`src/rtl/hdr_cmd_sequencer.sv`:
```
// ----------------------------------------------------------------------------
// hdr_cmd_sequencer
//   Queues HDR commands (TID/CP/TOC/MODE) coming from the I3C engine command
//   path and drives the HDR engine with them.  Commands with TOC=0 are chained
//   back-to-back while the engine stays in HDR.  The sequencer forces an engine
//   exit on phase timeout, command underrun or abort.  Exactly one response
//   (TID + error code) is returned per launched command, in launch order.
//
// Ports
//   i_sys_clk, i_sys_rst_n        clock, asynchronous active-low reset
//   i_seq_en                      sequencer enable (falling while busy = abort)
//   i_cmd_valid / o_cmd_ready     command push handshake
//   i_cmd_tid/cp/toc/mode         command fields
//   o_hdrengine_en, o_cp, o_toc,  HDR engine controls
//   o_mode
//   i_ccc_done, i_ddr_mode_done   phase done pulses (selected by current CP)
//   i_hdrengine_done              engine exit complete
//   o_resp_valid / i_resp_ready   response pop handshake
//   o_resp_tid, o_resp_err        response head (00 OK, 01 TIMEOUT,
//                                 10 UNDERRUN, 11 ABORT)
//   o_busy                        sequencer not idle
// ----------------------------------------------------------------------------
module hdr_cmd_sequencer #(
    parameter int DEPTH       = 4,
    parameter int TID_W       = 4,
    parameter int TIMEOUT_CYC = 4096
) (
    input  logic             i_sys_clk,
    input  logic             i_sys_rst_n,
    input  logic             i_seq_en,
    input  logic             i_cmd_valid,
    output logic             o_cmd_ready,
    input  logic [TID_W-1:0] i_cmd_tid,
    input  logic             i_cmd_cp,
    input  logic             i_cmd_toc,
    input  logic [2:0]       i_cmd_mode,
    output logic             o_hdrengine_en,
    output logic             o_cp,
    output logic             o_toc,
    output logic [2:0]       o_mode,
    input  logic             i_ccc_done,
    input  logic             i_ddr_mode_done,
    input  logic             i_hdrengine_done,
    output logic             o_resp_valid,
    input  logic             i_resp_ready,
    output logic [TID_W-1:0] o_resp_tid,
    output logic [1:0]       o_resp_err,
    output logic             o_busy
);

    localparam int PTR_W = $clog2(DEPTH);
    localparam int CNT_W = PTR_W + 1;
    localparam int TMR_W = $clog2(TIMEOUT_CYC);
    localparam int CMD_W = TID_W + 5;
    localparam int RSP_W = TID_W + 2;

    localparam logic [1:0] ERR_OK       = 2'b00;
    localparam logic [1:0] ERR_TIMEOUT  = 2'b01;
    localparam logic [1:0] ERR_UNDERRUN = 2'b10;
    localparam logic [1:0] ERR_ABORT    = 2'b11;

    typedef enum logic [1:0] {
        ST_IDLE  = 2'd0,
        ST_RUN   = 2'd1,
        ST_EXIT  = 2'd2,
        ST_FORCE = 2'd3
    } state_t;

    state_t           state_r;
    state_t           state_nxt_s;

    // Command queue entry layout: {tid, cp, toc, mode[2:0]}
    logic [CMD_W-1:0] cq_mem_r [DEPTH];
    logic [PTR_W-1:0] cq_wr_ptr_r;
    logic [PTR_W-1:0] cq_rd_ptr_r;
    logic [CNT_W-1:0] cq_cnt_r;
    logic [CMD_W-1:0] cq_head_s;

    // Response queue entry layout: {tid, err[1:0]}
    logic [RSP_W-1:0] rq_mem_r [DEPTH];
    logic [PTR_W-1:0] rq_wr_ptr_r;
    logic [PTR_W-1:0] rq_rd_ptr_r;
    logic [CNT_W-1:0] rq_cnt_r;

    logic [TID_W-1:0] cur_tid_r;
    logic             cur_cp_r;
    logic             cur_toc_r;
    logic [2:0]       cur_mode_r;
    logic [TMR_W-1:0] timer_r;

    logic [CNT_W:0]   occupancy_s;
    logic             in_flight_s;
    logic             cmd_ready_s;
    logic             cmd_push_s;
    logic             cmd_pop_s;
    logic             cq_empty_s;
    logic             resp_push_s;
    logic             resp_pop_s;
    logic [1:0]       resp_err_s;
    logic             timer_clr_s;
    logic             timer_hit_s;
    logic             phase_done_s;

    // A launched command counts against capacity until its response is
    // queued, so the response queue can never overflow.
    assign in_flight_s = (state_r == ST_RUN) || (state_r == ST_EXIT);
    assign occupancy_s = {1'b0, cq_cnt_r} + {1'b0, rq_cnt_r} + (CNT_W+1)'(in_flight_s);
    assign cmd_ready_s = (occupancy_s < (CNT_W+1)'(DEPTH));
    assign cmd_push_s  = i_cmd_valid & cmd_ready_s;
    assign cq_empty_s  = (cq_cnt_r == CNT_W'(0));
    assign cq_head_s   = cq_mem_r[cq_rd_ptr_r];
    assign resp_pop_s  = (rq_cnt_r != CNT_W'(0)) & i_resp_ready;

    // The timer starts at 0 on phase entry; the phase ends on the edge where
    // it would reach TIMEOUT_CYC-1.
    assign timer_hit_s  = (timer_r == TMR_W'(TIMEOUT_CYC - 2));
    assign phase_done_s = cur_cp_r ? i_ccc_done : i_ddr_mode_done;

    // Next-state decode: priority abort > phase done > timeout
    always_comb begin
        state_nxt_s = state_r;
        cmd_pop_s   = 1'b0;
        resp_push_s = 1'b0;
        resp_err_s  = ERR_OK;
        timer_clr_s = 1'b0;
        case (state_r)
            ST_IDLE: begin
                if (i_seq_en && !cq_empty_s) begin
                    cmd_pop_s   = 1'b1;
                    timer_clr_s = 1'b1;
                    state_nxt_s = ST_RUN;
                end else begin
                    state_nxt_s = ST_IDLE;
                end
            end
            ST_RUN: begin
                if (!i_seq_en) begin
                    resp_push_s = 1'b1;
                    resp_err_s  = ERR_ABORT;
                    timer_clr_s = 1'b1;
                    state_nxt_s = ST_FORCE;
                end else if (phase_done_s) begin
                    timer_clr_s = 1'b1;
                    if (cur_toc_r) begin
                        state_nxt_s = ST_EXIT;
                    end else if (!cq_empty_s) begin
                        resp_push_s = 1'b1;
                        resp_err_s  = ERR_OK;
                        cmd_pop_s   = 1'b1;
                        state_nxt_s = ST_RUN;
                    end else begin
                        resp_push_s = 1'b1;
                        resp_err_s  = ERR_UNDERRUN;
                        state_nxt_s = ST_FORCE;
                    end
                end else if (timer_hit_s) begin
                    resp_push_s = 1'b1;
                    resp_err_s  = ERR_TIMEOUT;
                    timer_clr_s = 1'b1;
                    state_nxt_s = ST_FORCE;
                end else begin
                    state_nxt_s = ST_RUN;
                end
            end
            ST_EXIT: begin
                if (!i_seq_en) begin
                    resp_push_s = 1'b1;
                    resp_err_s  = ERR_ABORT;
                    timer_clr_s = 1'b1;
                    state_nxt_s = ST_FORCE;
                end else if (i_hdrengine_done) begin
                    resp_push_s = 1'b1;
                    resp_err_s  = ERR_OK;
                    timer_clr_s = 1'b1;
                    state_nxt_s = ST_IDLE;
                end else if (timer_hit_s) begin
                    resp_push_s = 1'b1;
                    resp_err_s  = ERR_TIMEOUT;
                    timer_clr_s = 1'b1;
                    state_nxt_s = ST_FORCE;
                end else begin
                    state_nxt_s = ST_EXIT;
                end
            end
            ST_FORCE: begin
                if (i_hdrengine_done || timer_hit_s) begin
                    timer_clr_s = 1'b1;
                    state_nxt_s = ST_IDLE;
                end else begin
                    state_nxt_s = ST_FORCE;
                end
            end
            default: begin
                timer_clr_s = 1'b1;
                state_nxt_s = ST_IDLE;
            end
        endcase
    end

    // FSM state, current command and phase timer
    always_ff @(posedge i_sys_clk or negedge i_sys_rst_n) begin
        if (!i_sys_rst_n) begin
            state_r    <= ST_IDLE;
            cur_tid_r  <= '0;
            cur_cp_r   <= 1'b0;
            cur_toc_r  <= 1'b0;
            cur_mode_r <= 3'd0;
            timer_r    <= '0;
        end else begin
            state_r <= state_nxt_s;
            if (cmd_pop_s) begin
                cur_tid_r  <= cq_head_s[CMD_W-1:5];
                cur_cp_r   <= cq_head_s[4];
                cur_toc_r  <= cq_head_s[3];
                cur_mode_r <= cq_head_s[2:0];
            end
            if (timer_clr_s || (state_r == ST_IDLE)) begin
                timer_r <= '0;
            end else begin
                timer_r <= timer_r + TMR_W'(1);
            end
        end
    end

    // Command queue pointers and occupancy
    always_ff @(posedge i_sys_clk or negedge i_sys_rst_n) begin
        if (!i_sys_rst_n) begin
            cq_wr_ptr_r <= '0;
            cq_rd_ptr_r <= '0;
            cq_cnt_r    <= '0;
        end else begin
            if (cmd_push_s) begin
                cq_wr_ptr_r <= cq_wr_ptr_r + PTR_W'(1);
            end
            if (cmd_pop_s) begin
                cq_rd_ptr_r <= cq_rd_ptr_r + PTR_W'(1);
            end
            case ({cmd_push_s, cmd_pop_s})
                2'b10:   cq_cnt_r <= cq_cnt_r + CNT_W'(1);
                2'b01:   cq_cnt_r <= cq_cnt_r - CNT_W'(1);
                default: cq_cnt_r <= cq_cnt_r;
            endcase
        end
    end

    // Response queue pointers and occupancy
    always_ff @(posedge i_sys_clk or negedge i_sys_rst_n) begin
        if (!i_sys_rst_n) begin
            rq_wr_ptr_r <= '0;
            rq_rd_ptr_r <= '0;
            rq_cnt_r    <= '0;
        end else begin
            if (resp_push_s) begin
                rq_wr_ptr_r <= rq_wr_ptr_r + PTR_W'(1);
            end
            if (resp_pop_s) begin
                rq_rd_ptr_r <= rq_rd_ptr_r + PTR_W'(1);
            end
            case ({resp_push_s, resp_pop_s})
                2'b10:   rq_cnt_r <= rq_cnt_r + CNT_W'(1);
                2'b01:   rq_cnt_r <= rq_cnt_r - CNT_W'(1);
                default: rq_cnt_r <= rq_cnt_r;
            endcase
        end
    end

    // Queue storage; contents are don't-care until written
    always_ff @(posedge i_sys_clk) begin
        if (cmd_push_s) begin
            cq_mem_r[cq_wr_ptr_r] <= {i_cmd_tid, i_cmd_cp, i_cmd_toc, i_cmd_mode};
        end
        if (resp_push_s) begin
            rq_mem_r[rq_wr_ptr_r] <= {cur_tid_r, resp_err_s};
        end
    end

    // Engine-facing outputs, decoded only from registered state.  While
    // chaining, CP shows the next command so the engine samples it on the
    // done cycle.
    always_comb begin
        o_busy         = (state_r != ST_IDLE);
        o_hdrengine_en = (state_r != ST_IDLE);
        o_toc          = (state_r != ST_IDLE) ? cur_toc_r : 1'b0;
        if ((state_r == ST_RUN) || (state_r == ST_EXIT)) begin
            o_mode = cur_mode_r;
        end else begin
            o_mode = 3'd0;
        end
        if ((state_r == ST_RUN) && !cur_toc_r && !cq_empty_s) begin
            o_cp = cq_head_s[4];
        end else if (state_r != ST_IDLE) begin
            o_cp = cur_cp_r;
        end else begin
            o_cp = 1'b0;
        end
    end

    assign o_cmd_ready  = cmd_ready_s;
    assign o_resp_valid = (rq_cnt_r != CNT_W'(0));
    assign o_resp_tid   = o_resp_valid ? rq_mem_r[rq_rd_ptr_r][RSP_W-1:2] : '0;
    assign o_resp_err   = o_resp_valid ? rq_mem_r[rq_rd_ptr_r][1:0] : 2'b00;

endmodule

```
`config.mk`:
```
export PLATFORM = asap7
export DESIGN_NAME = hdr_cmd_sequencer
export DESIGN_NICKNAME = d
export VERILOG_FILES = /design/src/rtl/hdr_cmd_sequencer.sv
export SDC_FILE = /design/constraint.sdc
export NUM_CORES = 1
export LEC_CHECK = 0
export ABC_CLOCK_PERIOD_IN_PS = 1330
export BUFFER_PORTS_ARGS = -buffer_cell BUFx3_ASAP7_75t_R
export CORE_ASPECT_RATIO = 1.1
export CORE_MARGIN = 1
export CORE_UTILIZATION = 61
export CORNER = WC
export CTS_CLUSTER_DIAMETER = 8
export CTS_CLUSTER_SIZE = 25
export DETAILED_ROUTE_END_ITERATION = 8
export GPL_ROUTABILITY_DRIVEN = 0
export HOLD_SLACK_MARGIN = 6.0
export PLACE_DENSITY = 0.89
export SKIP_LAST_GASP = 1
export SLEW_MARGIN = 20
export SYNTH_ARGS = -nofsm -noshare
export SYNTH_HDL_FRONTEND = slang
export SYNTH_SLANG_ARGS = --single-unit
```
`constraint.sdc`:
```
# times in ps, capacitances in fF
create_clock -name i_sys_clk -period 1330 [get_ports i_sys_clk]
set_input_delay 266 -clock i_sys_clk [delete_from_list [all_inputs] [get_ports i_sys_clk]]
set_output_delay 266 -clock i_sys_clk [all_outputs]
set_load 1 [all_outputs]
```
==> results of run 1 <==
==> per-layer routing <==
metal / global-route usage [%] / wire, um / vias up
M7: 0 / 0 / -
M6: 0 / 0 / 0
M5: 3.083 / 34 / 0
M4: 1.685 / 65 / 35
M3: 18.69 / 612 / 196
M2: 18.25 / 408 / 2497
M1: - / - / 1840
==> placed cells by master, fill, tap and decap left out, drive strengths merged, types with 4 or more instances in the layout <==
cell        n
AO22        5
OA21       12
OA211      24
NAND2      38
OR3        10
TIEHI      37
AOI21      35
OR4         6
XNOR2      13
AND4        4
AO221       4
AND3       41
OR2        13
BUF        54
AND2       29
AO21       56
OAI21       4
DFFASRHQN  37
DFFHQN     60
NOR2       48
INV        39
==> final cells by class <==
class	instances	area [um^2]	area share, %
repair buffers	40	3.689	4.708
clock inverters	2	0.1750	0.2233
flip-flops and latches	97	31.52	40.23
well taps	82	2.391	3.052
clock buffers	14	1.866	2.382
multi-input cells	354	35.47	45.27
tie cells	37	1.618	2.066
inverters	37	1.618	2.066
==> sequential cells by signal, summed over array words and instances (netlist names) <==
| signal | count |
|---|---|
| cq_mem_r | 36 |
| rq_mem_r | 24 |
| timer_r | 12 |
| cur_tid_r | 4 |
| cq_cnt_r | 3 |
| cur_mode_r | 3 |
| rq_cnt_r | 3 |
| cq_rd_ptr_r | 2 |
| cq_wr_ptr_r | 2 |
| rq_rd_ptr_r | 2 |
| rq_wr_ptr_r | 2 |
| state_r | 2 |
| cur_cp_r | 1 |
| cur_toc_r | 1 |
==> worst register-to-register path, stage by stage, from the launching register on <==
cell and delay (ps):
DFFASRHQNx1 124, OR4x1 80, OR5x1 109, AOI21x1 40, AO211x2 127, NAND2x1 85
AND2x2 56
==> how the worst max path moves through the flow <==
stage,cells after the start,from,to
after floorplan,6,cq_rd_ptr_r[1],o_cp
after global placement,5,cq_rd_ptr_r[1],o_cp
after detailed placement,5,cq_rd_ptr_r[1],o_cp
after CTS,5,cq_rd_ptr_r[1],o_cp
after global routing,5,cq_rd_ptr_r[0],o_cp
final,5,cq_rd_ptr_r[0],o_cp
==> stage by stage <==
stage	util, %	hold slack (ps)	std cells	power, mW
global placement	66.39	78.05	639	0.3291
floorplan	-	75.78	555	0.3142
finish	68.99	77.94	663	0.3766
CTS	68.19	78.69	655	0.3749
detailed placement	66.39	78.93	639	0.3336
global route	68.99	82.23	663	0.3914
==> cells by family (layout without fill, tap and decap cells) <==
logic type             after synthesis  count (layout)  share of synthesized area (%)
AO/OA/AOI/OAI                      145             145                          21.75
other                                1              37                        0.06098
XOR/XNOR                            15              15                          3.354
buffers and inverters               67              93                          6.545
flip-flops                          97              97                          43.94
AND/OR/NAND/NOR                    194             194                          24.35
==> power groups by stage <==
| stage | Combinational (mW) | Clock [mW] | Sequential [mW] |
|---|---|---|---|
| after floorplan | 0.168 | 0 | 0.146 |
| after global placement | 0.173 | 0 | 0.156 |
| after detailed placement | 0.176 | 0 | 0.157 |
| after CTS | 0.177 | 0.0434 | 0.154 |
| after global routing | 0.191 | 0.0453 | 0.155 |
| final | 0.181 | 0.0429 | 0.153 |
==> reports/summary.txt, run 1 <==
RSZ-0062 raised after global routing = false
Place WS = 592.6 ps
post-cts sizing count = 0
Synth area leader = DFFHQNx1
row count = 41
largest net degree at the start of global routing = 38
critical path's slowest cell = DFFASRHQNx1
reg2reg start = timer_r[1]
area of the mapped netlist = 71.73 um^2
initial DRC count = 154
CP cell instances = INVx1 > OA211x2 > AO21x1 > AO32x1 > BUFx3
CTS Hold Bufs = 0
clock share of power = 11.4%
share of cells above drive strength 1 = 26.51%
CTS tree = done
Net Sw Frac = 35.74%
final wirelength = 1121 um
Worst-Margin Slew = 228.6 ps
Nets = 593
crit start category = flip-flop
Worst Path Max Fanout = 11
Tot GR Track Use = 8.573%
sequential power share = 40.5%
Setup violations, final = 0
Critical Setup Path Class = flip-flop to output pin
post-route worst setup slack = 568.4 ps
Post-CTS Setup Bufs = 0
most frequent cells after synthesis = DFFHQNx1 (60), AO21x1 (56), NOR2x1 (48)
top cells by area, synth = DFFHQNx1 (24%), DFFASRHQNx1 (20%), AO21x1 (6.8%), NOR2x1 (5.9%), AOI21x1 (5.7%)
height of the die = 13.37 um
Pint = 0.2412 mW
die area = 165.0 um^2
Pins Over Slew Limit = 0
Routed WL per cell = 1.691 um
Final Critical Period = 761.6 ps
Mapped Cells = 519
DR vias/cell = 6.890
Antenna Nets Post-Route = 0
port buffer count = 31
post-synth top area share = 24.39%
setup slack, reg-to-reg = 707 ps
CP delay by family, top = compound AO/OA/AOI/OAI gates
Final Skew = 7.186 ps
setup TNS = 0 ps
FF-to-FF End = rq_wr_ptr_r[1]
CP bufs+invs = 2
Placeable Area = 113.6 um^2
Peak VDD IR = 2.200 mV
clock slew at reported path FFs = 42 ps
Remaining Overflow, GRT = 0
critical path endpoint category = output pin
Layout area overhead = 9.227%
WHS Path Cells = 1
main flop type after synthesis = DFFHQNx1
pwr/cell area = 4806 nW/um^2
worst hold endpoint = rq_mem_r[1][0]
buffer levels on the longest clock path = 2
first-pass GRT wire length = 1887 um
cts bufs inserted = 9
ant diodes = 0
vias in the first global route = 4253
Critical Path AT = 496 ps
ys async rst share = 38.14%
Worst Hold Launch = rq_mem_r[1][0]
post-synth cell types = 33
max-cap viol count = 0
Num Clock Sinks = 97
total leakage power = 780.7 nW
DP HPWL = 846.5 um
initial core utilization = 63.16%
run status = finished, final reports clean
Clock Latency Late Sink = 96 ps
Slew HR = 28.58%
FF+latch count, synth = 97
period utilization = 57.26%
design area = 78.35 um^2
Final Hold Fails = 0
Reg2Reg Depth = 6
I/O Pins = 32
via count = 4568
Synth Warn # = 1
Fmax = 1313 MHz
dpl cell area = 75.41 um^2
Avg Cell Area, Syn = 0.1382 um^2
combinational power share = 48.1%
CP required = 1064 ps
drc violations = 0
root buffer cell = BUFx4
fillers = 555
first-pass iteration count of the detailed router = 4
slowest cell delay on critical path = 141 ps
worst hold path type = flip-flop to flip-flop
most frequent cell after synthesis = DFFHQNx1
H-tree depth = 3
NetSw = 0.1346 mW
width of the chip = 12.34 um
Seq/Total Area, Yosys = 43.94%
No activity file was read; power rests on OpenSTA's default activity.
==> run 2, diff against run 1 <==
Settings changed: ABC_CLOCK_PERIOD_IN_PS 1330 to 740.
Clock period 1330 ps to 740 ps, I/O delays scaled along.
==> run 2 against run 1 <==
Against the previous run:
- clock-buffer cell count down 2
- power up 79%
- clock power up 79%
- combinational power up 80%
- cell area down 0.11%
- cell count unchanged
- worst setup slack worse by 490 ps
- clock skew about the same
- highest routed layer unchanged
==> reports/summary.txt, run 2 (synthesis results as in run 1) <==
WHS = 66.93 ps (-11.01 ps)
drc violations = 0 (unchanged)
period utilization = 89.72%
Slew HR = 23.76% (-4.8 points)
Fmax = 1506 MHz
Final Skew = 7.176 ps (-0.009640 ps)
most frequent cells in the layout = DFFHQNx1 (60), AO21x1 (56), NOR2x1 (48)
Critical Setup Path Class = flip-flop to output pin
Tot GR Track Use = 8.733% (+0.16 points)
Remaining Overflow, GRT = 0 (unchanged)
Final Critical Period = 663.9 ps
post-cts sizing count = 0 (unchanged)
fillers = 546 (-1.6%)
buffer levels on the longest clock path = 2 (unchanged)
CTS tree = done
first-pass GRT wire length = 1910 um (+1.2%)
fin cells = 663 (unchanged)
CTS Hold Bufs = 0 (unchanged)
# placed instances = 643 (+0.63%)
row count = 41 (unchanged)
commonest non-fill, non-tap cell in the layout = DFFHQNx1
CP required = 592 ps (-472 ps)
root buffer cell = BUFx4
DP HPWL = 845.4 um (-0.13%)
Critical Path AT = 516 ps (+20 ps)
port buffer count = 31 (unchanged)
width of the chip = 12.34 um (unchanged)
ant diodes = 0 (unchanged)
height of the die = 13.37 um (unchanged)
Setup violations, final = 0 (unchanged)
die area = 165.0 um^2 (unchanged)
Place WS = 134.5 ps (-458.2 ps)
post-route worst setup slack = 76.07 ps (-492.3 ps)
pwr/cell area = 8625 nW/um^2 (+79%)
H-tree depth = 3 (unchanged)
Post-CTS Setup Bufs = 0 (unchanged)
worst hold path type = primary input to asynchronous set/reset pin
I/O Pins = 32 (unchanged)
Antenna Nets Post-Route = 0 (unchanged)
DR vias/cell = 6.846 (-0.63%)
largest net degree at the start of global routing = 38 (unchanged)
RSZ-0062 raised after global routing = false
final wirelength = 1134 um (+1.2%)
run status = finished, final reports clean
initial core utilization = 63.16% (unchanged)
Core Util, Final = 68.91% (-0.077 points)
cts bufs inserted = 9 (unchanged)
share of cells above drive strength 1 = 26.51% (unchanged)
Layout area overhead = 9.105%
setup TNS = 0 ps (unchanged)
Clock Latency Late Sink = 97 ps (about the same)
crit start category = flip-flop
design area = 78.27 um^2 (-0.11%)
Routed WL per cell = 1.710 um (+1.2%)
Num Clock Sinks = 97 (unchanged)
Design Power = 0.6751 mW (+79%)
Largest Register = cq_mem_r
via count = 4539 (-0.63%)
clock slew at reported path FFs = 44 ps (+3 ps)
Final Hold Fails = 0 (unchanged)
initial DRC count = 123 (-20%)
max-cap viol count = 0 (unchanged)
Placeable Area = 113.6 um^2 (unchanged)
Largest register FFs = 36 (unchanged)
first-pass iteration count of the detailed router = 4 (unchanged)
Worst Path Max Fanout = 11 (unchanged)
Peak VDD IR = 4.179 mV (+90%)
biggest regs = cq_mem_r: 36 flops, rq_mem_r: 24 flops, timer_r: 12 flops
Worst-Margin Slew = 244.0 ps (+15.42 ps)
dpl cell area = 75.79 um^2 (+0.50%)
Nets = 593 (unchanged)
vias in the first global route = 4249 (-0.094%)
critical path endpoint category = output pin
total leakage power = 780.6 nW (about the same)
Pins Over Slew Limit = 0 (unchanged)
[run 2: changes by cell type in the layout (fill, tap and decap cells not counted), sizes merged]
cell	delta
INV	+2
BUF	-2
[run 2: worst paths after layout]
check | slack (ps) | cells after the start | start | end
max | 76 | 5 | cq_rd_ptr_r[0] | o_cp
min | 67 | 1 | i_sys_rst_n | cq_wr_ptr_r[1]
max reg2reg | 119 | 6 | timer_r[1] | rq_wr_ptr_r[1]
min reg2reg | 79 | 1 | rq_mem_r[1][0] | rq_mem_r[1][0]
max in group asynchronous | 621 | 1 | i_sys_rst_n | timer_r[9]
min in group i_sys_clk | 79 | 1 | rq_mem_r[1][0] | rq_mem_r[1][0]
[run 2: layout make-up]
class / count / area (um^2) / share of cell area (%)
tie cells: 37 / 1.618 / 2.068
multi-input cells: 354 / 35.47 / 45.32
repair buffers: 40 / 3.630 / 4.639
well taps: 82 / 2.391 / 3.055
inverters: 37 / 1.618 / 2.068
flip-flops and latches: 97 / 31.52 / 40.28
clock inverters: 4 / 0.3791 / 0.4844
clock buffers: 12 / 1.633 / 2.086
[run 2: layer usage]
| layer | up-vias | routed length, um | GRT usage [%] |
|---|---|---|---|
| M1 | 1840 | - | - |
| M2 | 2446 | 416 | 19.46 |
| M3 | 222 | 599 | 18.21 |
| M4 | 31 | 84 | 2.198 |
| M5 | 0 | 33 | 2.834 |
| M6 | 0 | 0 | 0 |
| M7 | - | 0 | 0 |
[run 2: critical path: stages, from the launching register on]
cell	delay [ps]
DFFASRHQNx1	146
INVx1	71
OA211x2	81
AO21x1	40
AO32x1	51
BUFx3	30
[run 2: where the power goes]
group | leakage, nW | total [mW] | internal (mW) | switching (mW)
combinational | 470 | 0.325 | 0.179 | 0.146
sequential | 274 | 0.273 | 0.216 | 0.0572
clock | 36.3 | 0.0769 | 0.0358 | 0.0411
total | 781 | 0.675 | 0.430 | 0.244
==> run 3, diff against run 2 <==
Settings changed: ABC_CLOCK_PERIOD_IN_PS 740 to 723.
Clock period 740 ps to 723 ps, I/O delays scaled along.
==> run 3 against run 2 <==
Against the previous run:
- core utilization grew 0.41 points
- non-clock buffer count is 4 higher
- first-iteration DRC count grew 34%
- critical path depth stayed put
- worst setup slack lost 15 ps
- cell area grew 0.60%
- register-to-register slack worse by 5 ps
- hold slack better by 2.6 ps
- cell count rose by 0.60%
- largest cell class unchanged
- largest power group unchanged
==> reports/summary.txt, run 3 (synthesis results as in run 1) <==
run status = finished, final reports clean
RSZ-0062 raised after global routing = false
DP HPWL = 847.1 um (+0.20%)
slowest cell delay on critical path = 147 ps (about the same)
post-cts sizing count = 0 (unchanged)
max-cap viol count = 0 (unchanged)
commonest non-fill, non-tap cell in the layout = DFFHQNx1
drc violations = 0 (unchanged)
Largest register FFs = 36 (unchanged)
crit start category = flip-flop
width of the chip = 12.34 um (unchanged)
Tot GR Track Use = 8.833% (+0.10 points)
Clock Latency Late Sink = 94 ps (-2 ps)
I/O Pins = 32 (unchanged)
Layout area overhead = 9.755%
Worst-Margin Slew = 166.0 ps (-77.93 ps)
Reg2Reg Depth = 7 (+1)
initial core utilization = 63.16% (unchanged)
Final Critical Period = 661.6 ps
first-pass iteration count of the detailed router = 4 (unchanged)
ant diodes = 0 (unchanged)
Final Hold Fails = 0 (unchanged)
Routed WL per cell = 1.724 um (+0.80%)
reg2reg start = timer_r[1]
Post-CTS Setup Bufs = 0 (unchanged)
Largest Register = cq_mem_r
CP cell instances = INVx1 > OA211x2 > AO21x1 > AO32x1 > BUFx3
biggest regs = cq_mem_r: 36 flops, rq_mem_r: 24 flops, timer_r: 12 flops
critical path's slowest cell = DFFASRHQNx1
CP bufs+invs = 2 (unchanged)
Critical Setup Path Class = flip-flop to output pin
DR vias/cell = 6.847 (about the same)
pwr/cell area = 8872 nW/um^2 (+2.9%)
Design Power = 0.6985 mW (+3.5%)
Critical Path AT = 517 ps (about the same)
Antenna Nets Post-Route = 0 (unchanged)
die area = 165.0 um^2 (unchanged)
fin cells = 667 (+0.60%)
vias in the first global route = 4330 (+1.9%)
# placed instances = 644 (+0.16%)
Setup violations, final = 0 (unchanged)
Final Skew = 6.737 ps (-0.4398 ps)
final wirelength = 1150 um (+1.4%)
CP delay by family, top = compound AO/OA/AOI/OAI gates
CP required = 578 ps (-14 ps)
Remaining Overflow, GRT = 0 (unchanged)
first-pass GRT wire length = 1935 um (+1.3%)
Nets = 597 (+0.67%)
most frequent cells in the layout = DFFHQNx1 (60), AO21x1 (56), NOR2x1 (48)
CTS Hold Bufs = 0 (unchanged)
Fmax = 1512 MHz
crit path from = cq_rd_ptr_r[0]
buffer levels on the longest clock path = 2 (unchanged)
root buffer cell = BUFx4
share of cells above drive strength 1 = 27.01% (+0.50 points)
height of the die = 13.37 um (unchanged)
largest net degree at the start of global routing = 38 (unchanged)
Slew HR = 48.11% (+24 points)
port buffer count = 31 (unchanged)
setup TNS = 0 ps (unchanged)
worst hold path type = primary input to asynchronous set/reset pin
Pins Over Slew Limit = 0 (unchanged)
via count = 4567 (+0.62%)
total leakage power = 790.8 nW (+1.3%)
period utilization = 91.50%
CTS tree = done
Peak VDD IR = 3.989 mV (-4.5%)
clock slew at reported path FFs = 40 ps (-5 ps)
critical path endpoint category = output pin
Placeable Area = 113.6 um^2 (unchanged)
Worst Path Max Fanout = 11 (unchanged)
H-tree depth = 3 (unchanged)
initial DRC count = 165 (+34%)
Core Util, Final = 69.32% (+0.41 points)
row count = 41 (unchanged)
Num Clock Sinks = 97 (unchanged)
cts bufs inserted = 9 (unchanged)
Crit. path cell count = 5 (unchanged)
run 3: where the power goes:
part           switching, mW  leakage, nW  total, mW  internal [mW]
registers             0.0570          274      0.278          0.221
logic                  0.151          476      0.336          0.184
clock network         0.0388         40.3     0.0842         0.0454
run 3: final timing paths:
path | to | slack, ps
max in group asynchronous | timer_r[3] | 611
hold / removal | cq_wr_ptr_r[1] | 70
setup reg to reg | rq_mem_r[2][2] | 114
setup / recovery | o_cp | 61
hold reg to reg | rq_mem_r[1][0] | 80
min in group i_sys_clk | rq_mem_r[1][0] | 80
run 3: cell type report:
class / instances / area [um^2]
multi-input combinational: 354 / 35.47
tap: 82 / 2.391
clock buffer: 16 / 2.202
sequential: 97 / 31.52
tie: 37 / 1.618
timing repair buffer: 44 / 3.907
fill: 558 / 34.85
inverter: 37 / 1.618
run 3: routing by layer:
layer  share of wire [%]  wire [um]  global-route usage [%]  vias up
M7                     0          0                       0        -
M4                   7.5         86                   2.125       42
M1                     -          -                       -     1848
M3                    54        618                   19.24      240
M5                   3.0         34                   2.760        0
M2                    36        411                   18.84     2437
M6                     0          0                       0        0
run 3: metrics by stage:
stage          setup slack [ps]  area (um^2)  hold slack [ps]
4_1_cts                   60.57        77.97            70.00
6_report                  61.44        78.73            69.50
2_1_floorplan             213.4        73.31            75.78
5_1_grt                   39.80        78.73            66.57
3_3_place_gp              140.0        75.77            79.69
3_5_place_dp              125.0        75.77            80.27
